<file path="src/rtl/alu_pkg.sv">
// alu_pkg: ALU op codes and arbiter FSM state encoding
package alu_pkg;
  localparam logic [2:0] ALU_ADDU = 3'b000;
  localparam logic [2:0] ALU_ADD = 3'b001;
  localparam logic [2:0] ALU_OR = 3'b010;
  localparam logic [2:0] ALU_OP_ILLEGAL = 3'b011;
  localparam logic [2:0] ALU_SUBU = 3'b100;
  localparam logic [2:0] ALU_SUB = 3'b101;
  localparam logic [2:0] ALU_SLTU = 3'b110;
  localparam logic [2:0] ALU_SLT = 3'b111;
  typedef enum logic [1:0] {S_IDLE, S_EXEC, S_RESP} state_t;
endpackage

</file>
<file path="src/rtl/ALU.sv">
// ALU: 32-bit combinational ALU; Overflow only for signed ADD/SUB
module ALU
  import alu_pkg::*;
(
  input  logic [31:0] A,
  input  logic [31:0] B,
  input  logic [2:0]  ALUctr,
  output logic [31:0] Result,
  output logic        Zero,
  output logic        Overflow
);
  logic [31:0] sum, diff;
  assign sum = A + B;
  assign diff = A - B;
  always_comb begin
    Result = (ALUctr == ALU_ADDU || ALUctr == ALU_ADD) ? sum :
             (ALUctr == ALU_OR) ? (A | B) :
             (ALUctr == ALU_SUBU || ALUctr == ALU_SUB) ? diff :
             (ALUctr == ALU_SLTU) ? {31'b0, A < B} :
             (ALUctr == ALU_SLT) ? {31'b0, $signed(A) < $signed(B)} : 32'b0;
    Overflow = (ALUctr == ALU_ADD) ? (A[31] == B[31] && sum[31] != A[31]) :
               (ALUctr == ALU_SUB) ? (A[31] != B[31] && diff[31] != A[31]) : 1'b0;
  end
  assign Zero = Result == 32'b0;
endmodule

</file>
<file path="src/rtl/alu_rr_pick.sv">
// alu_rr_pick: combinational round-robin pick of the first valid index at or after ptr
module alu_rr_pick #(
  parameter int NREQ = 2,
  parameter int IDW = 1
) (
  input  logic [NREQ-1:0] valid,
  input  logic [IDW-1:0]  ptr,
  output logic [NREQ-1:0] grant,
  output logic [IDW-1:0]  idx,
  output logic            any
);
  logic [NREQ-1:0] rot;
  int j;
  assign rot = NREQ'({valid, valid} >> ptr);
  assign any = |valid;
  // walk offsets from far to near so the nearest valid offset is the one left standing
  always_comb begin
    idx = '0;
    j = 0;
    for (int k = NREQ - 1; k >= 0; k--) begin
      j = int'(ptr) + k;
      j = (j >= NREQ) ? j - NREQ : j;
      idx = |(rot & (NREQ'(1) << k)) ? IDW'(j) : idx;
    end
  end
  assign grant = any ? NREQ'(1) << idx : '0;
endmodule

</file>
<file path="src/rtl/alu_rr_arbiter.sv">
// alu_rr_arbiter: round-robin sharing of one ALU among NREQ requesters, tagged response channel.
// Optional ALU_OVF_STICKY_EN adds per-requester sticky overflow flags (ovf_sticky/ovf_clr).
module alu_rr_arbiter
  import alu_pkg::*;
#(
  parameter int NREQ = 2,
  parameter int IDW = (NREQ > 1) ? $clog2(NREQ) : 1
) (
  input  logic               clk,
  input  logic               rst,
  input  logic [NREQ-1:0]    req_valid,
  output logic [NREQ-1:0]    req_ready,
  input  logic [NREQ*32-1:0] req_a,
  input  logic [NREQ*32-1:0] req_b,
  input  logic [NREQ*3-1:0]  req_op,
  output logic               rsp_valid,
  input  logic               rsp_ready,
  output logic [IDW-1:0]     rsp_id,
  output logic [31:0]        rsp_result,
  output logic               rsp_zero,
  output logic               rsp_ovf,
  output logic               rsp_err
`ifdef ALU_OVF_STICKY_EN
  ,
  output logic [NREQ-1:0]    ovf_sticky,
  input  logic [NREQ-1:0]    ovf_clr
`endif
);
  state_t state_q, state_d;
  logic [IDW-1:0] ptr_q, ptr_d, id_q, id_d, g_idx;
  logic [NREQ-1:0] g_oh;
  logic any;
  logic [31:0] a_q, a_d, b_q, b_d, res_q, res_d, alu_res;
  logic [2:0] op_q, op_d;
  logic zero_q, zero_d, ovf_q, ovf_d, err_q, err_d, alu_zero, alu_ovf;

  alu_rr_pick #(.NREQ(NREQ), .IDW(IDW)) u_pick (
    .valid(req_valid), .ptr(ptr_q), .grant(g_oh), .idx(g_idx), .any(any)
  );

  ALU u_alu (
    .A(a_q), .B(b_q), .ALUctr(op_q), .Result(alu_res), .Zero(alu_zero), .Overflow(alu_ovf)
  );

  always_comb begin
    state_d = state_q;
    ptr_d = ptr_q;
    id_d = id_q;
    a_d = a_q;
    b_d = b_q;
    op_d = op_q;
    res_d = res_q;
    zero_d = zero_q;
    ovf_d = ovf_q;
    err_d = err_q;
    req_ready = '0;
    case (state_q)
      S_IDLE: if (any) begin
        req_ready = g_oh;
        a_d = 32'(req_a >> (int'(g_idx) * 32));
        b_d = 32'(req_b >> (int'(g_idx) * 32));
        op_d = 3'(req_op >> (int'(g_idx) * 3));
        id_d = g_idx;
        ptr_d = (g_idx == IDW'(NREQ - 1)) ? '0 : g_idx + IDW'(1);
        state_d = S_EXEC;
      end
      S_EXEC: begin
        err_d = op_q == ALU_OP_ILLEGAL;
        res_d = err_d ? '0 : alu_res;
        zero_d = err_d ? 1'b1 : alu_zero;
        ovf_d = err_d ? 1'b0 : alu_ovf;
        state_d = S_RESP;
      end
      default: state_d = rsp_ready ? S_IDLE : state_q;
    endcase
  end

  always_ff @(posedge clk or posedge rst) begin
    if (rst) begin
      state_q <= S_IDLE;
      ptr_q <= '0;
      id_q <= '0;
      a_q <= '0;
      b_q <= '0;
      op_q <= '0;
      res_q <= '0;
      zero_q <= 1'b0;
      ovf_q <= 1'b0;
      err_q <= 1'b0;
    end else begin
      state_q <= state_d;
      ptr_q <= ptr_d;
      id_q <= id_d;
      a_q <= a_d;
      b_q <= b_d;
      op_q <= op_d;
      res_q <= res_d;
      zero_q <= zero_d;
      ovf_q <= ovf_d;
      err_q <= err_d;
    end
  end

  assign rsp_valid = state_q == S_RESP;
  assign rsp_id = id_q;
  assign rsp_result = res_q;
  assign rsp_zero = zero_q;
  assign rsp_ovf = ovf_q;
  assign rsp_err = err_q;

`ifdef ALU_OVF_STICKY_EN
  logic [NREQ-1:0] sticky_q, sticky_d;
  // set is OR-ed after the clear mask so a same-cycle set wins
  assign sticky_d = (sticky_q & ~ovf_clr) |
                    ((state_q == S_RESP && rsp_ready && ovf_q) ? NREQ'(1) << id_q : '0);
  always_ff @(posedge clk or posedge rst) begin
    if (rst) sticky_q <= '0;
    else sticky_q <= sticky_d;
  end
  assign ovf_sticky = sticky_q;
`endif
endmodule

</file>
<file path="config.mk">
export PLATFORM = asap7
export DESIGN_NAME = alu_rr_arbiter
export DESIGN_NICKNAME = d
export VERILOG_FILES = /design/src/rtl/alu_pkg.sv /design/src/rtl/ALU.sv /design/src/rtl/alu_rr_pick.sv /design/src/rtl/alu_rr_arbiter.sv
export SDC_FILE = /design/constraint.sdc
export NUM_CORES = 1
export LEC_CHECK = 0
export BUFFER_PORTS_ARGS = -buffer_cell BUFx3_ASAP7_75t_R
export CAP_MARGIN = 20
export CORE_ASPECT_RATIO = 1.1
export CORE_UTILIZATION = 40
export CORNER = TC
export DETAILED_ROUTE_END_ITERATION = 6
export GPL_TIMING_DRIVEN = 0
export PLACE_DENSITY = 0.62
export SLEW_MARGIN = 20
export SYNTH_ARGS = -nofsm -noshare
export SYNTH_HDL_FRONTEND = slang
export SYNTH_SLANG_ARGS = --single-unit
</file>
<file path="constraint.sdc">
# times in ps, capacitances in fF
create_clock -name clk -period 651 [get_ports clk]
set_clock_uncertainty 10 [all_clocks]
set_input_delay 65.1 -clock clk [delete_from_list [all_inputs] [get_ports clk]]
set_output_delay 65.1 -clock clk [all_outputs]
set_load 0.5 [all_outputs]
</file>
## After elaboration in Yosys (flattened, before gate mapping)

Cells that the tools add are included.
Widths: inputs -> output; s select.

| word-level totals | value |
|---|---|
| register bits after elaboration | 106 |

| cells by class | value |
|---|---|
| add/subtract/negate cells | 6 |
| multipliers | 1 |
| order comparisons | 4 |
| equality and inequality tests | 14 |
| shift operators | 5 |
| muxes and demuxes | 20 |
| bitwise gates (word level) | 1 |
| reduce and logical (&&, ||, !) cells | 11 |

Operators by type and width:

| kind | number |
|---|---|
| $mux 32 | 5 |
| $shr 64x6->32 | 2 |
| $lt 32x32->1 | 2 |
| $add 32x32->32 | 1 |
| $logic_not 32->1 | 1 |
| $or 32x32->32 | 1 |
| $sub 32x32->32 | 1 |
| $eq 3x3->1 const B | 4 |
| $mux 1 | 10 |
| $mux 2 | 4 |
| $eq 3x2->1 const B | 2 |
| $shr 6x3->3 | 1 |
| $pmux 2 s2 | 1 |
| $reduce_and 2->1 | 2 |
| $shr 4x1->2 | 1 |
| $eq 3x1->1 const B | 1 |
| $logic_not 3->1 | 1 |
| $mul 1x2->3 const B | 1 |
| $ne 1x1->1 | 3 |
| $reduce_bool 3->1 | 1 |
| $add 1x1->2 const B | 1 |
| $eq 2x1->1 const B | 1 |
| $eq 2x2->1 const B | 1 |
| $ge 1x2->1 const B | 1 |
| 10 further kinds | 13 |

## Longest topological paths before layout

Gate-level depths: netlist of the first run.

| logic depth | value |
|---|---|
| word-level depth | 8 |
| mapped depth | 15 |

## Cells and area by module

From an unflattened synthesis of the first run, not the netlist that was laid out.

| unflattened totals | value |
|---|---|
| cells, all modules | 1362 |
| area, all modules | 166.402 µm² |

Modules (own cells, without submodules):

| module | times used | cells each | area each (µm²) | seq. area each (µm²) |
|---|---|---|---|---|
| ALU | 1 | 786 | 86.051 | 0.000 |
| alu_rr_arbiter | 1 | 571 | 79.884 | 40.182 |
| alu_rr_pick | 1 | 5 | 0.467 | 0.000 |

## Worst setup path before layout of the first run

Ideal clock, no wire load.

| path | value |
|---|---|
| path type | reg-to-reg |
| start | register b_q[1] |
| end | register zero_q (netlist: rsp_zero) |
| arrival time | 532.5 ps |
| data required time | 622.3 ps |
| setup slack | 89.8 ps |
| stages on the path, launching flop included | 16 |
| buffers on the path | 2 |
| path through | DFFASRHQNx1 INVx1 FAx1 MAJx2 MAJx2 OA211x2 BUFx6f OA211x2 BUFx6f OAI21x1 OR3x2 AND5x2 AND5x2 AND5x1 AND5x1 AO21x2 |

| on the way | value |
|---|---|
| word-level cells in the longest chain between the ends | 8 |
| elaborated cells on any way between the ends | 12 |

Ends and longest elaborated chain:

| item | RTL line | RTL |
|---|---|---|
| start: declaration | alu_rr_arbiter.sv:33 | `logic [31:0] a_q, a_d, b_q, b_d, res_q, res_d, alu_res;` |
| start signal: assignment | alu_rr_arbiter.sv:84 | `b_q <= '0;` |
| start signal: assignment | alu_rr_arbiter.sv:95 | `b_q <= b_d;` |
| $lt 32x32->1 | ALU.sv:20 | `(ALUctr == ALU_SLT) ? {31'b0, $signed(A) < $signed(B)} : 32'b0;` |
| $mux 1 | ALU.sv:20 |  |
| $mux 32 | ALU.sv:19 | `(ALUctr == ALU_SLTU) ? {31'b0, A < B} :` |
| $mux 32 | ALU.sv:18 | `(ALUctr == ALU_SUBU \|\| ALUctr == ALU_SUB) ? diff :` |
| $mux 32 | ALU.sv:17 | `(ALUctr == ALU_OR) ? (A \| B) :` |
| $mux 32 (*) | ALU.sv:16 | `Result = (ALUctr == ALU_ADDU \|\| ALUctr == ALU_ADD) ? sum :` |
| $logic_not 32->1 (*) | ALU.sv:24 | `assign Zero = Result == 32'b0;` |
| $mux 1 (*) | alu_rr_arbiter.sv:70 | `zero_d = err_d ? 1'b1 : alu_zero;` |
| end signal: assignment | alu_rr_arbiter.sv:98 | `zero_q <= zero_d;` |
| end: declaration | alu_rr_arbiter.sv:35 | `logic zero_q, zero_d, ovf_q, ovf_d, err_q, err_d, alu_zero, alu_ovf;` |

Mark *: on every way between the ends. The rest lies on a longest branch, timed or not.
A chain may end at the register's enable or synchronous reset.

## Worst setup path in the final report of the first run

Same ends and word-level chain as after synthesis.

==> results of run 1 <==
==> cells by family after synthesis <==
group | Yosys count | synth area share, %
AOI/OAI and AO/OA | 391 | 33.38
xor gates and xnor gates | 68 | 7.216
adders and majority gates | 31 | 2.736
buffers and inverters | 212 | 7.968
DFF | 106 | 26.55
other | 1 | 0.02890
and+or+nand+nor | 364 | 22.11
==> metal layers <==
layer | vias up | part of all wire (%) | track usage [%]
M7 | - | 0 | 0
M6 | 2 | 0.022 | 0
M5 | 6 | 3.1 | 2.597
M4 | 127 | 8.4 | 2.347
M3 | 755 | 52 | 25.72
M2 | 7384 | 36 | 25.38
M1 | 4887 | - | -
==> path summary, 6_finish.rpt <==
| kind | start | to | slack [ps] | cells after the start |
|---|---|---|---|---|
| setup / recovery | b_q[1] | rsp_zero | 35 | 15 |
| hold / removal | req_a[40] | a_q[8] | 4 | 2 |
| setup reg to reg | b_q[1] | rsp_zero | 35 | 15 |
| hold reg to reg | rsp_err | rsp_err | 46 | 1 |
| max in group asynchronous | rst | b_q[1] | 537 | 4 |
| min in group asynchronous | rst | rsp_id | 7 | 3 |
==> flip-flops by register name (all words and copies together), names as in the netlist, 2 cells and up <==
name	flops
rsp_result	32
b_q	32
state_q	2
op_q	3
a_q	32
==> worst max-delay path, stage by stage, from the launching register on <==
cell                     delay (ps)
DFFASRHQNx1_ASAP7_75t_R          83
INVx1_ASAP7_75t_R                35
FAx1_ASAP7_75t_R                 46
MAJx2_ASAP7_75t_R                40
MAJx2_ASAP7_75t_R                31
OA211x2_ASAP7_75t_R              34
BUFx6f_ASAP7_75t_R               21
OA211x2_ASAP7_75t_R              34
BUFx6f_ASAP7_75t_R               22
OAI21x1_ASAP7_75t_R              23
OR3x2_ASAP7_75t_R                26
AND5x2_ASAP7_75t_R               43
AND5x2_ASAP7_75t_R               34
AND5x1_ASAP7_75t_R               42
AND5x1_ASAP7_75t_R               46
AO21x2_ASAP7_75t_R               23
==> cells in the final DEF, fill, tap and decap left out, drive strengths merged, types with 3 or more instances in the layout <==
| cell | netlist | final |
|---|---|---|
| MAJ | 30 | 30 |
| AO211 | 7 | 7 |
| AND3 | 28 | 28 |
| AOI21 | 23 | 23 |
| OR5 | 4 | 4 |
| BUF | 85 | 324 |
| AND2 | 94 | 94 |
| AO21 | 77 | 77 |
| OA31 | 3 | 3 |
| XOR2 | 14 | 14 |
| AO222 | 69 | 69 |
| OAI21 | 22 | 22 |
| AO22 | 23 | 23 |
| AO32 | 20 | 20 |
| AOI211 | 10 | 10 |
| OA22 | 10 | 10 |
| OR4 | 23 | 23 |
| TIEHI | 1 | 106 |
| OR3 | 33 | 33 |
| XNOR2 | 54 | 54 |
| AND5 | 9 | 9 |
| INV | 127 | 130 |
| AOI22 | 5 | 5 |
| NOR2 | 28 | 28 |
| NOR3 | 3 | 3 |
| AND4 | 17 | 17 |
| OA211 | 40 | 40 |
| AO31 | 4 | 4 |
| DFFASRHQN | 106 | 106 |
| OA21 | 54 | 54 |
| NAND2 | 84 | 84 |
| OAI22 | 3 | 3 |
| AO221 | 15 | 15 |
| OR2 | 40 | 40 |
==> through the flow <==
stage,instance area (um^2),hold WS (ps),instances
after CTS,178.7,0.03839,1627
final,181.8,3.936,1670
after detailed placement,176.6,47.93,1607
after floorplan,155.9,44.77,1278
after global placement,175.8,47.32,1605
after global routing,181.8,0.05915,1670
==> repair_timing <==
item | 4_1_cts | 5_1_grt
setup buffers | 0 | 0
hold buffers | 5 | 43
hold endpoints to repair | 27 | 41
==> layout make-up <==
cell class / instances / area, um^2
clock inverter: 3 / 0.2624
sequential: 106 / 40.18
inverter: 127 / 5.599
multi-input combinational: 854 / 99.04
tap: 150 / 4.374
buffer: 85 / 6.503
timing repair buffer: 227 / 19.74
tie: 106 / 4.636
fill: 2085 / 192.2
clock buffer: 12 / 1.473
==> out/metrics.sh, run 1 <==
STATUS='complete, no violations'
INITIAL_CORE_UTIL_PCT=40.46
CLOCK_TREE.HTREE_LEVEL_COUNT=3
CP-START-KIND='flop'
CTSROOTBUFFERMASTER='BUFx4_ASAP7_75t_R'
CTS_REPAIR_RESIZE_COUNT=0
SYNTH_FF_TYPE='DFFASRHQNx1_ASAP7_75t_R'
YOSYS_SYNTHESIS_WARNING_COUNT=1
SYNTH.LIB_CELLS_USED.DISTINCT=46
GRT_SETUP_UNREPAIRED='false'
SYN_AREA_PER_CELL_UM2=0.1290
SETUP_SLACK_PS=35.11
SYNTHTOPCELLSBYCOUNT='127 x INVx1_ASAP7_75t_R, 106 x DFFASRHQNx1_ASAP7_75t_R, 94 x AND2x2_ASAP7_75t_R'
SYN-CELL-AREA_UM2=151.3
ROUTE.M3.WL_UM=2365
DIE_H_UM=22.40
WIRE_LENGTH_OF_THE_FIRST_GLOBAL_ROUTING_PASS_UM=6666
DRC=0
IO-PIN-COUNT=178
NUMBER_OF_MAX_SLEW_VIOLATIONS_IN_THE_FINAL_REPORT=0
CLKTRANSATPATHREGS_PS=34
GLOBALPLACE.CONGESTION=0.6553
REQUIRED_PS=694
FINAL-HOLD-VIOLATION-COUNT=0
HPWL_UM=3711
CORE.ROWCOUNT=75
AREA_DELTA_SYNTH_FINAL_PCT=20.15
CTS_TREE='built'
M2WIRELENGTH_UM=1654
WORST-SETUP-PATH-TYPE='flop to flop'
VIA_COUNT_OF_THE_FIRST_GLOBAL_ROUTING_PASS=11940
DIE_AREA_UM2=460.2
LAYOUT.NETS=1656
MIN_PATH_TYPE='primary input to flop'
LARGEST_NET_DEGREE_AT_THE_START_OF_GLOBAL_ROUTING=47
WORSTPATHMAXFANOUT=7
ACHIEVABLE-FREQUENCY_MHz=1624
DETAIL-ROUTE-ANTENNA-NETS=0
DR_WL_M4_UM=380
TRITONCTS_NUM_SINKS=106
DIE_W_UM=20.55
SETUP-TNS-FINAL_PS=0
CORE_AR_UM2=374.0
CTS_INSERTED_BUFFERS=9
AVGROUTEDWIREPERCELL_UM=2.721
SYNTH.LARGEST_AREA_CELL='DFFASRHQNx1_ASAP7_75t_R'
CLK_LATENCY_PS=72
SYNTH-ASYNC-RESET-RATIO_PCT=100.0
ANTENNA-DIODE-COUNT=0
FIRST_PASS_ITERS=5
DRT_FIRST_ITER_VIOLATIONS=278
SYNTH.TOP_CELLS.BY_AREA='DFFASRHQNx1_ASAP7_75t_R 27%, AO222x2_ASAP7_75t_R 8.0%, XNOR2x2_ASAP7_75t_R 5.6%'
CRITICAL_PATH.ENDPOINT_TYPE='flop'
PRE_CTS_WS_PS=43.27
GLOBAL_ROUTE.USAGE.TOTAL_PCT=11.61
SLEW-LIMIT-HEADROOM_PCT=71.18
NUMBER_OF_CELLS_PRODUCED_BY_SYNTHESIS=1173
LIBRARY_CELL_WITH_THE_HIGHEST_INSTANCE_COUNT_AFTER_SYNTHESIS='INVx1_ASAP7_75t_R'
SYNTH_SEQUENTIAL_AREA_RATIO_PCT=26.55
LAYOUT.CORE_UTILIZATION_PCT=48.62
CTS_MAX_PATH_BUFFERS=2
VIA_COUNT=13160
SETUP_VIOL=0
WORST_SLEW_PIN_SLEW_PS=92.24
DRIVE_GT1_SHARE_PCT=49.61
GRT_REMAINING_OVERFLOW=0
SHARE_OF_THE_CLOCK_PERIOD_USED_BY_THE_WORST_PATH_AFTER_LAYOUT_PCT=94.61
FINAL.MIN_CLOCK_PERIOD_PS=615.9
SYNTH.FF_LATCH_COUNT=106
NUMBER_OF_MAX_CAP_VIOLATIONS=0
PORTBUFFERS=177
ROUTED_WL_UM=4544
SYNTH.TOP_CELL.AREA_SHARE_PCT=26.55
WORST_EP_ARRIVAL_TIME_PS=659
DETAIL_ROUTE.VIAS_PER_CELL=7.881
Power of run 1 is not shown: default switching activity piles up to over one toggle a cycle in this logic, so the estimate is an artifact.
==> run 2: changes to the inputs <==
==> constraint.sdc (replaced) <==
# times in ps, capacitances in fF
create_clock -name clk -period 651 [get_ports clk]
set_clock_uncertainty 10 [all_clocks]
set_input_delay 162.75 -clock clk [delete_from_list [all_inputs] [get_ports clk]]
set_output_delay 162.75 -clock clk [all_outputs]
set_load 0.5 [all_outputs]
==> out/metrics.sh, run 2 (same netlist as run 1, synthesis figures left out) <==
STATUS='complete, no violations'
CORE.ROWCOUNT=75
WORSTPATHMAXFANOUT=7
CP-START-KIND='flop'
FINAL.MIN_CLOCK_PERIOD_PS=616.7
CLKTRANSATPATHREGS_PS=32
SLEW-LIMIT-HEADROOM_PCT=70.71
CLOCK_TREE.HTREE_LEVEL_COUNT=3
FINAL-HOLD-VIOLATION-COUNT=0
LAYOUT_COMMONEST_CELL='BUFx3_ASAP7_75t_R'
DIE_W_UM=20.55
WORST-SETUP-PATH-TYPE='flop to flop'
PORTBUFFERS=177
AREA_DELTA_SYNTH_FINAL_PCT=17.83
CTS_MAX_PATH_BUFFERS=2
IO-PIN-COUNT=178
CTS_REPAIR_RESIZE_COUNT=0
MOSTFREQUENTLAYOUTCELLS='178 x BUFx3_ASAP7_75t_R, 126 x INVx1_ASAP7_75t_R, 106 x DFFASRHQNx1_ASAP7_75t_R, 106 x TIEHIx1_ASAP7_75t_R, 94 x AND2x2_ASAP7_75t_R'
DIE_AREA_UM2=460.2
ROUTED_WL_UM=4504
LARGEST_NET_DEGREE_AT_THE_START_OF_GLOBAL_ROUTING=47
ROUTE.M3.WL_UM=2340
GLOBALPLACE.CONGESTION=0.6553
M2WIRELENGTH_UM=1657
FIRST_PASS_ITERS=4
NUMBER_OF_MAX_CAP_VIOLATIONS=0
CLK_LATENCY_PS=71
DRC=0
VIA_COUNT_OF_THE_FIRST_GLOBAL_ROUTING_PASS=11920
SETUP_VIOL=0
DR_WL_M4_UM=367
CTS_INSERTED_BUFFERS=9
SETUP-TNS-FINAL_PS=0
CRITICAL_PATH.ENDPOINT_TYPE='flop'
CTS.REPAIR_TIMING.SETUP_BUFFER_COUNT=0
AVGROUTEDWIREPERCELL_UM=2.777
HPWL_UM=3711
ACHIEVABLE-FREQUENCY_MHz=1621
DETAIL_ROUTE.VIAS_PER_CELL=7.951
TRITONCTS_NUM_SINKS=106
WIRE_LENGTH_OF_THE_FIRST_GLOBAL_ROUTING_PASS_UM=6661
SHARE_OF_THE_CLOCK_PERIOD_USED_BY_THE_WORST_PATH_AFTER_LAYOUT_PCT=94.74
CTSROOTBUFFERMASTER='BUFx4_ASAP7_75t_R'
VIA_COUNT=12900
REQUIRED_PS=694
DRIVE_GT1_SHARE_PCT=47.96
LAYOUT.NETS=1608
INITIAL_CORE_UTIL_PCT=40.46
WORST_EP_ARRIVAL_TIME_PS=660
POST_CTS_HOLD_BUFFER_COUNT=0
GRT_REMAINING_OVERFLOW=0
MIN_PATH_TYPE='flop to flop'
GLOBAL_ROUTE.USAGE.TOTAL_PCT=11.60
ANTENNA-DIODE-COUNT=0
DRT_FIRST_ITER_VIOLATIONS=270
DIE_H_UM=22.40
FILLERS=2087
NUMBER_OF_MAX_SLEW_VIOLATIONS_IN_THE_FINAL_REPORT=0
DETAIL-ROUTE-ANTENNA-NETS=0
CORE_AR_UM2=374.0
GRT_SETUP_UNREPAIRED='false'
CTS_TREE='built'
WORST_SLEW_PIN_SLEW_PS=93.72
## run 2: cell types whose count changed in the layout (fill, tap and decap cells not counted), sizes merged
cell / delta
BUF: -48
## run 2: through the flow
step           worst slack [ps]  util (%)  hold slack (ps)  cells  instance area (um^2)
6_report                  34.25     47.68            45.96   1622                 178.3
5_1_grt                   22.83     47.68            47.42   1622                 178.3
4_1_cts                   34.93     47.68            46.33   1622                 178.3
3_5_place_dp              43.27     47.22            47.93   1607                 176.6
3_3_place_gp              45.06     47.00            47.32   1605                 175.8
2_1_floorplan             89.76         -            44.77   1278                 155.9
## run 2: path summary, 6_finish.rpt
path | endpoint | cells after the start | startpoint | slack (ps)
max in group asynchronous | b_q[1] | 3 | rst | 457
hold reg to reg | rsp_err | 1 | rsp_err | 46
hold / removal | rsp_err | 1 | rsp_err | 46
min in group asynchronous | rsp_id | 2 | rst | 88
setup reg to reg | rsp_zero | 15 | b_q[1] | 34
setup / recovery | rsp_zero | 15 | b_q[1] | 34
## run 2: final cells by class
class,count,area [um^2],area share [%]
plain buffers,85,6.503,3.647
multi-input cells,854,99.04,55.54
flip-flops and latches,106,40.18,22.53
clock inverters,3,0.2624,0.1472
tie cells,106,4.636,2.600
clock buffers,12,1.473,0.8258
repair buffers,179,16.24,9.109
well taps,150,4.374,2.453
inverters,127,5.599,3.140
## run 2: layer usage
metal	vias to the layer above	track usage (%)
M6	0	0
M7	-	0
M1	4791	-
M4	131	2.330
M5	2	2.597
M3	748	25.69
M2	7225	25.39
## run 2: critical path, stage by stage (launching register included)
cell and delay (ps):
DFFASRHQNx1_ASAP7_75t_R 83, INVx1_ASAP7_75t_R 35, FAx1_ASAP7_75t_R 46, MAJx2_ASAP7_75t_R 40
MAJx2_ASAP7_75t_R 31, OA211x2_ASAP7_75t_R 34, BUFx6f_ASAP7_75t_R 21, OA211x2_ASAP7_75t_R 34
BUFx6f_ASAP7_75t_R 22, OAI21x1_ASAP7_75t_R 23, OR3x2_ASAP7_75t_R 26, AND5x2_ASAP7_75t_R 43
AND5x2_ASAP7_75t_R 34, AND5x1_ASAP7_75t_R 43, AND5x1_ASAP7_75t_R 46, AO21x2_ASAP7_75t_R 23
Power of run 2 is left out for the same reason.
==> run 3: changes to the inputs <==
Settings changed: CORE_UTILIZATION 40 to 35, PLACE_DENSITY 0.62 to 0.56.
==> out/metrics.sh, run 3 (same netlist as run 1, synthesis figures left out) <==
WORSTPATHMAXFANOUT=7
LAYOUT_COMMONEST_CELL='BUFx3_ASAP7_75t_R'
WHS_PS=46.32
DIE_H_UM=23.81
NUMBER_OF_MAX_CAP_VIOLATIONS=0
CTS_INSERTED_BUFFERS=9
INITIAL_CORE_UTIL_PCT=35.45
DETAIL_ROUTE.VIAS_PER_CELL=7.955
ACHIEVABLE-FREQUENCY_MHz=1630
LAYOUT.CORE_UTILIZATION_PCT=41.99
CRITICAL_PATH.ENDPOINT_TYPE='flop'
STATUS='complete, no violations'
DRIVE_GT1_SHARE_PCT=47.96
DRC=0
DIE_AREA_UM2=519.6
MOSTFREQUENTLAYOUTCELLS='178 x BUFx3_ASAP7_75t_R, 126 x INVx1_ASAP7_75t_R, 106 x DFFASRHQNx1_ASAP7_75t_R, 106 x TIEHIx1_ASAP7_75t_R, 94 x AND2x2_ASAP7_75t_R'
LAYOUT.NETS=1608
CTSROOTBUFFERMASTER='BUFx8_ASAP7_75t_R'
DRT_FIRST_ITER_VIOLATIONS=384
CLKTRANSATPATHREGS_PS=20
FINAL-HOLD-VIOLATION-COUNT=0
PRE_CTS_WS_PS=47.16
REQUIRED_PS=684
SETUP-TNS-FINAL_PS=0
PORTBUFFERS=177
ANTENNA-DIODE-COUNT=0
SHARE_OF_THE_CLOCK_PERIOD_USED_BY_THE_WORST_PATH_AFTER_LAYOUT_PCT=94.25
CTS_TREE='built'
MIN_PATH_TYPE='flop to flop'
AVGROUTEDWIREPERCELL_UM=2.898
NUMBER_OF_MAX_SLEW_VIOLATIONS_IN_THE_FINAL_REPORT=0
SETUP_VIOL=0
CLK_LATENCY_PS=60
FIRST_PASS_ITERS=4
LARGEST_NET_DEGREE_AT_THE_START_OF_GLOBAL_ROUTING=41
GRT_SETUP_UNREPAIRED='false'
CTS_MAX_PATH_BUFFERS=2
POST_CTS_HOLD_BUFFER_COUNT=0
SETUP_SLACK_PS=37.44
WORST-SETUP-PATH-TYPE='flop to flop'
HPWL_UM=3903
CLOCK_TREE.HTREE_LEVEL_COUNT=3
CORE.ROWCOUNT=80
CP_SLOWEST_CELL='DFFASRHQNx1_ASAP7_75t_R'
CRITICAL_PATH.MAX_STAGE_DELAY_PS=80
CRITICAL_PATH.CELL_CHAIN='INVx1 -> FAx1 -> MAJx2 -> MAJx2 -> OA211x2 -> BUFx6f -> OA211x2 -> BUFx6f -> OAI21x1 -> OR3x2 -> AND5x2 -> AND5x2 -> AND5x1 -> AND5x1 -> AO21x2'
TRITONCTS_NUM_SINKS=106
GLOBALPLACE.CONGESTION=0.6320
FINAL.MIN_CLOCK_PERIOD_PS=613.6
CTS.REPAIR_TIMING.SETUP_BUFFER_COUNT=0
VIA_COUNT_OF_THE_FIRST_GLOBAL_ROUTING_PASS=11900
CORE_AR_UM2=426.9
GRT_REMAINING_OVERFLOW=0
CTS_REPAIR_RESIZE_COUNT=0
DETAIL-ROUTE-ANTENNA-NETS=0
FILLERS=2320
AREA_DELTA_SYNTH_FINAL_PCT=18.46
ROUTED_WL_UM=4729
WIRE_LENGTH_OF_THE_FIRST_GLOBAL_ROUTING_PASS_UM=6907
GLOBAL_ROUTE.USAGE.TOTAL_PCT=10.92
DIE_W_UM=21.83
VIA_COUNT=12980
IO-PIN-COUNT=178
SLEW-LIMIT-HEADROOM_PCT=66.12
CP-START-KIND='flop'
WORST_SLEW_PIN_SLEW_PS=108.4
WORST_EP_ARRIVAL_TIME_PS=646
-- run 3: changes by cell type in the layout (fill, tap and decap cells not counted) --
| cell | previous run | this run |
|---|---|---|
| BUFx8_ASAP7_75t_R | 2 | 11 |
| BUFx4_ASAP7_75t_R | 9 | 0 |
-- run 3: final timing paths --
kind	start	to	slack (ps)	cells past startpoint
max in group asynchronous	rst	b_q[4]	424	3
min in group asynchronous	rst	state_q[0]	107	2
hold reg to reg	rsp_ovf	rsp_ovf	46	1
setup reg to reg	b_q[1]	rsp_zero	37	15
setup / recovery	b_q[1]	rsp_zero	37	15
hold / removal	rsp_ovf	rsp_ovf	46	1
-- run 3: layer usage --
metal,vias to the layer above,global-route usage [%],wire [um]
M6,0,0,0
M3,740,23.44,2407
M2,7301,24.15,1792
M5,0,2.978,173
M1,4791,-,-
M4,151,2.367,355
M7,-,0,0
-- run 3: layout make-up --
type,count,area [um^2],share of cell area (%)
multi-input combinational,854,99.04,55.25
sequential,106,40.18,22.42
timing repair buffer,179,16.24,9.061
buffer,85,6.503,3.627
inverter,127,5.599,3.123
tap,160,4.666,2.603
tie,106,4.636,2.586
clock buffer,12,2.129,1.187
clock inverter,3,0.2624,0.1464
-- run 3: critical path: cells and delay by family, from the launching register on --
family,cells,cell delay (ps)
flip-flops,1,80
AND/OR/NAND/NOR,5,191
buffers and inverters,3,78
adder cells (fa/ha/maj),3,117
AO/OA/AOI/OAI,4,114
-- run 3: stage by stage --
stage	std cells	area, um^2
6_report	1632	179.3
5_1_grt	1632	179.3
4_1_cts	1632	179.3
3_5_place_dp	1617	176.9
3_3_place_gp	1615	176.1
2_1_floorplan	1278	155.9
Power of run 3 is left out for the same reason.
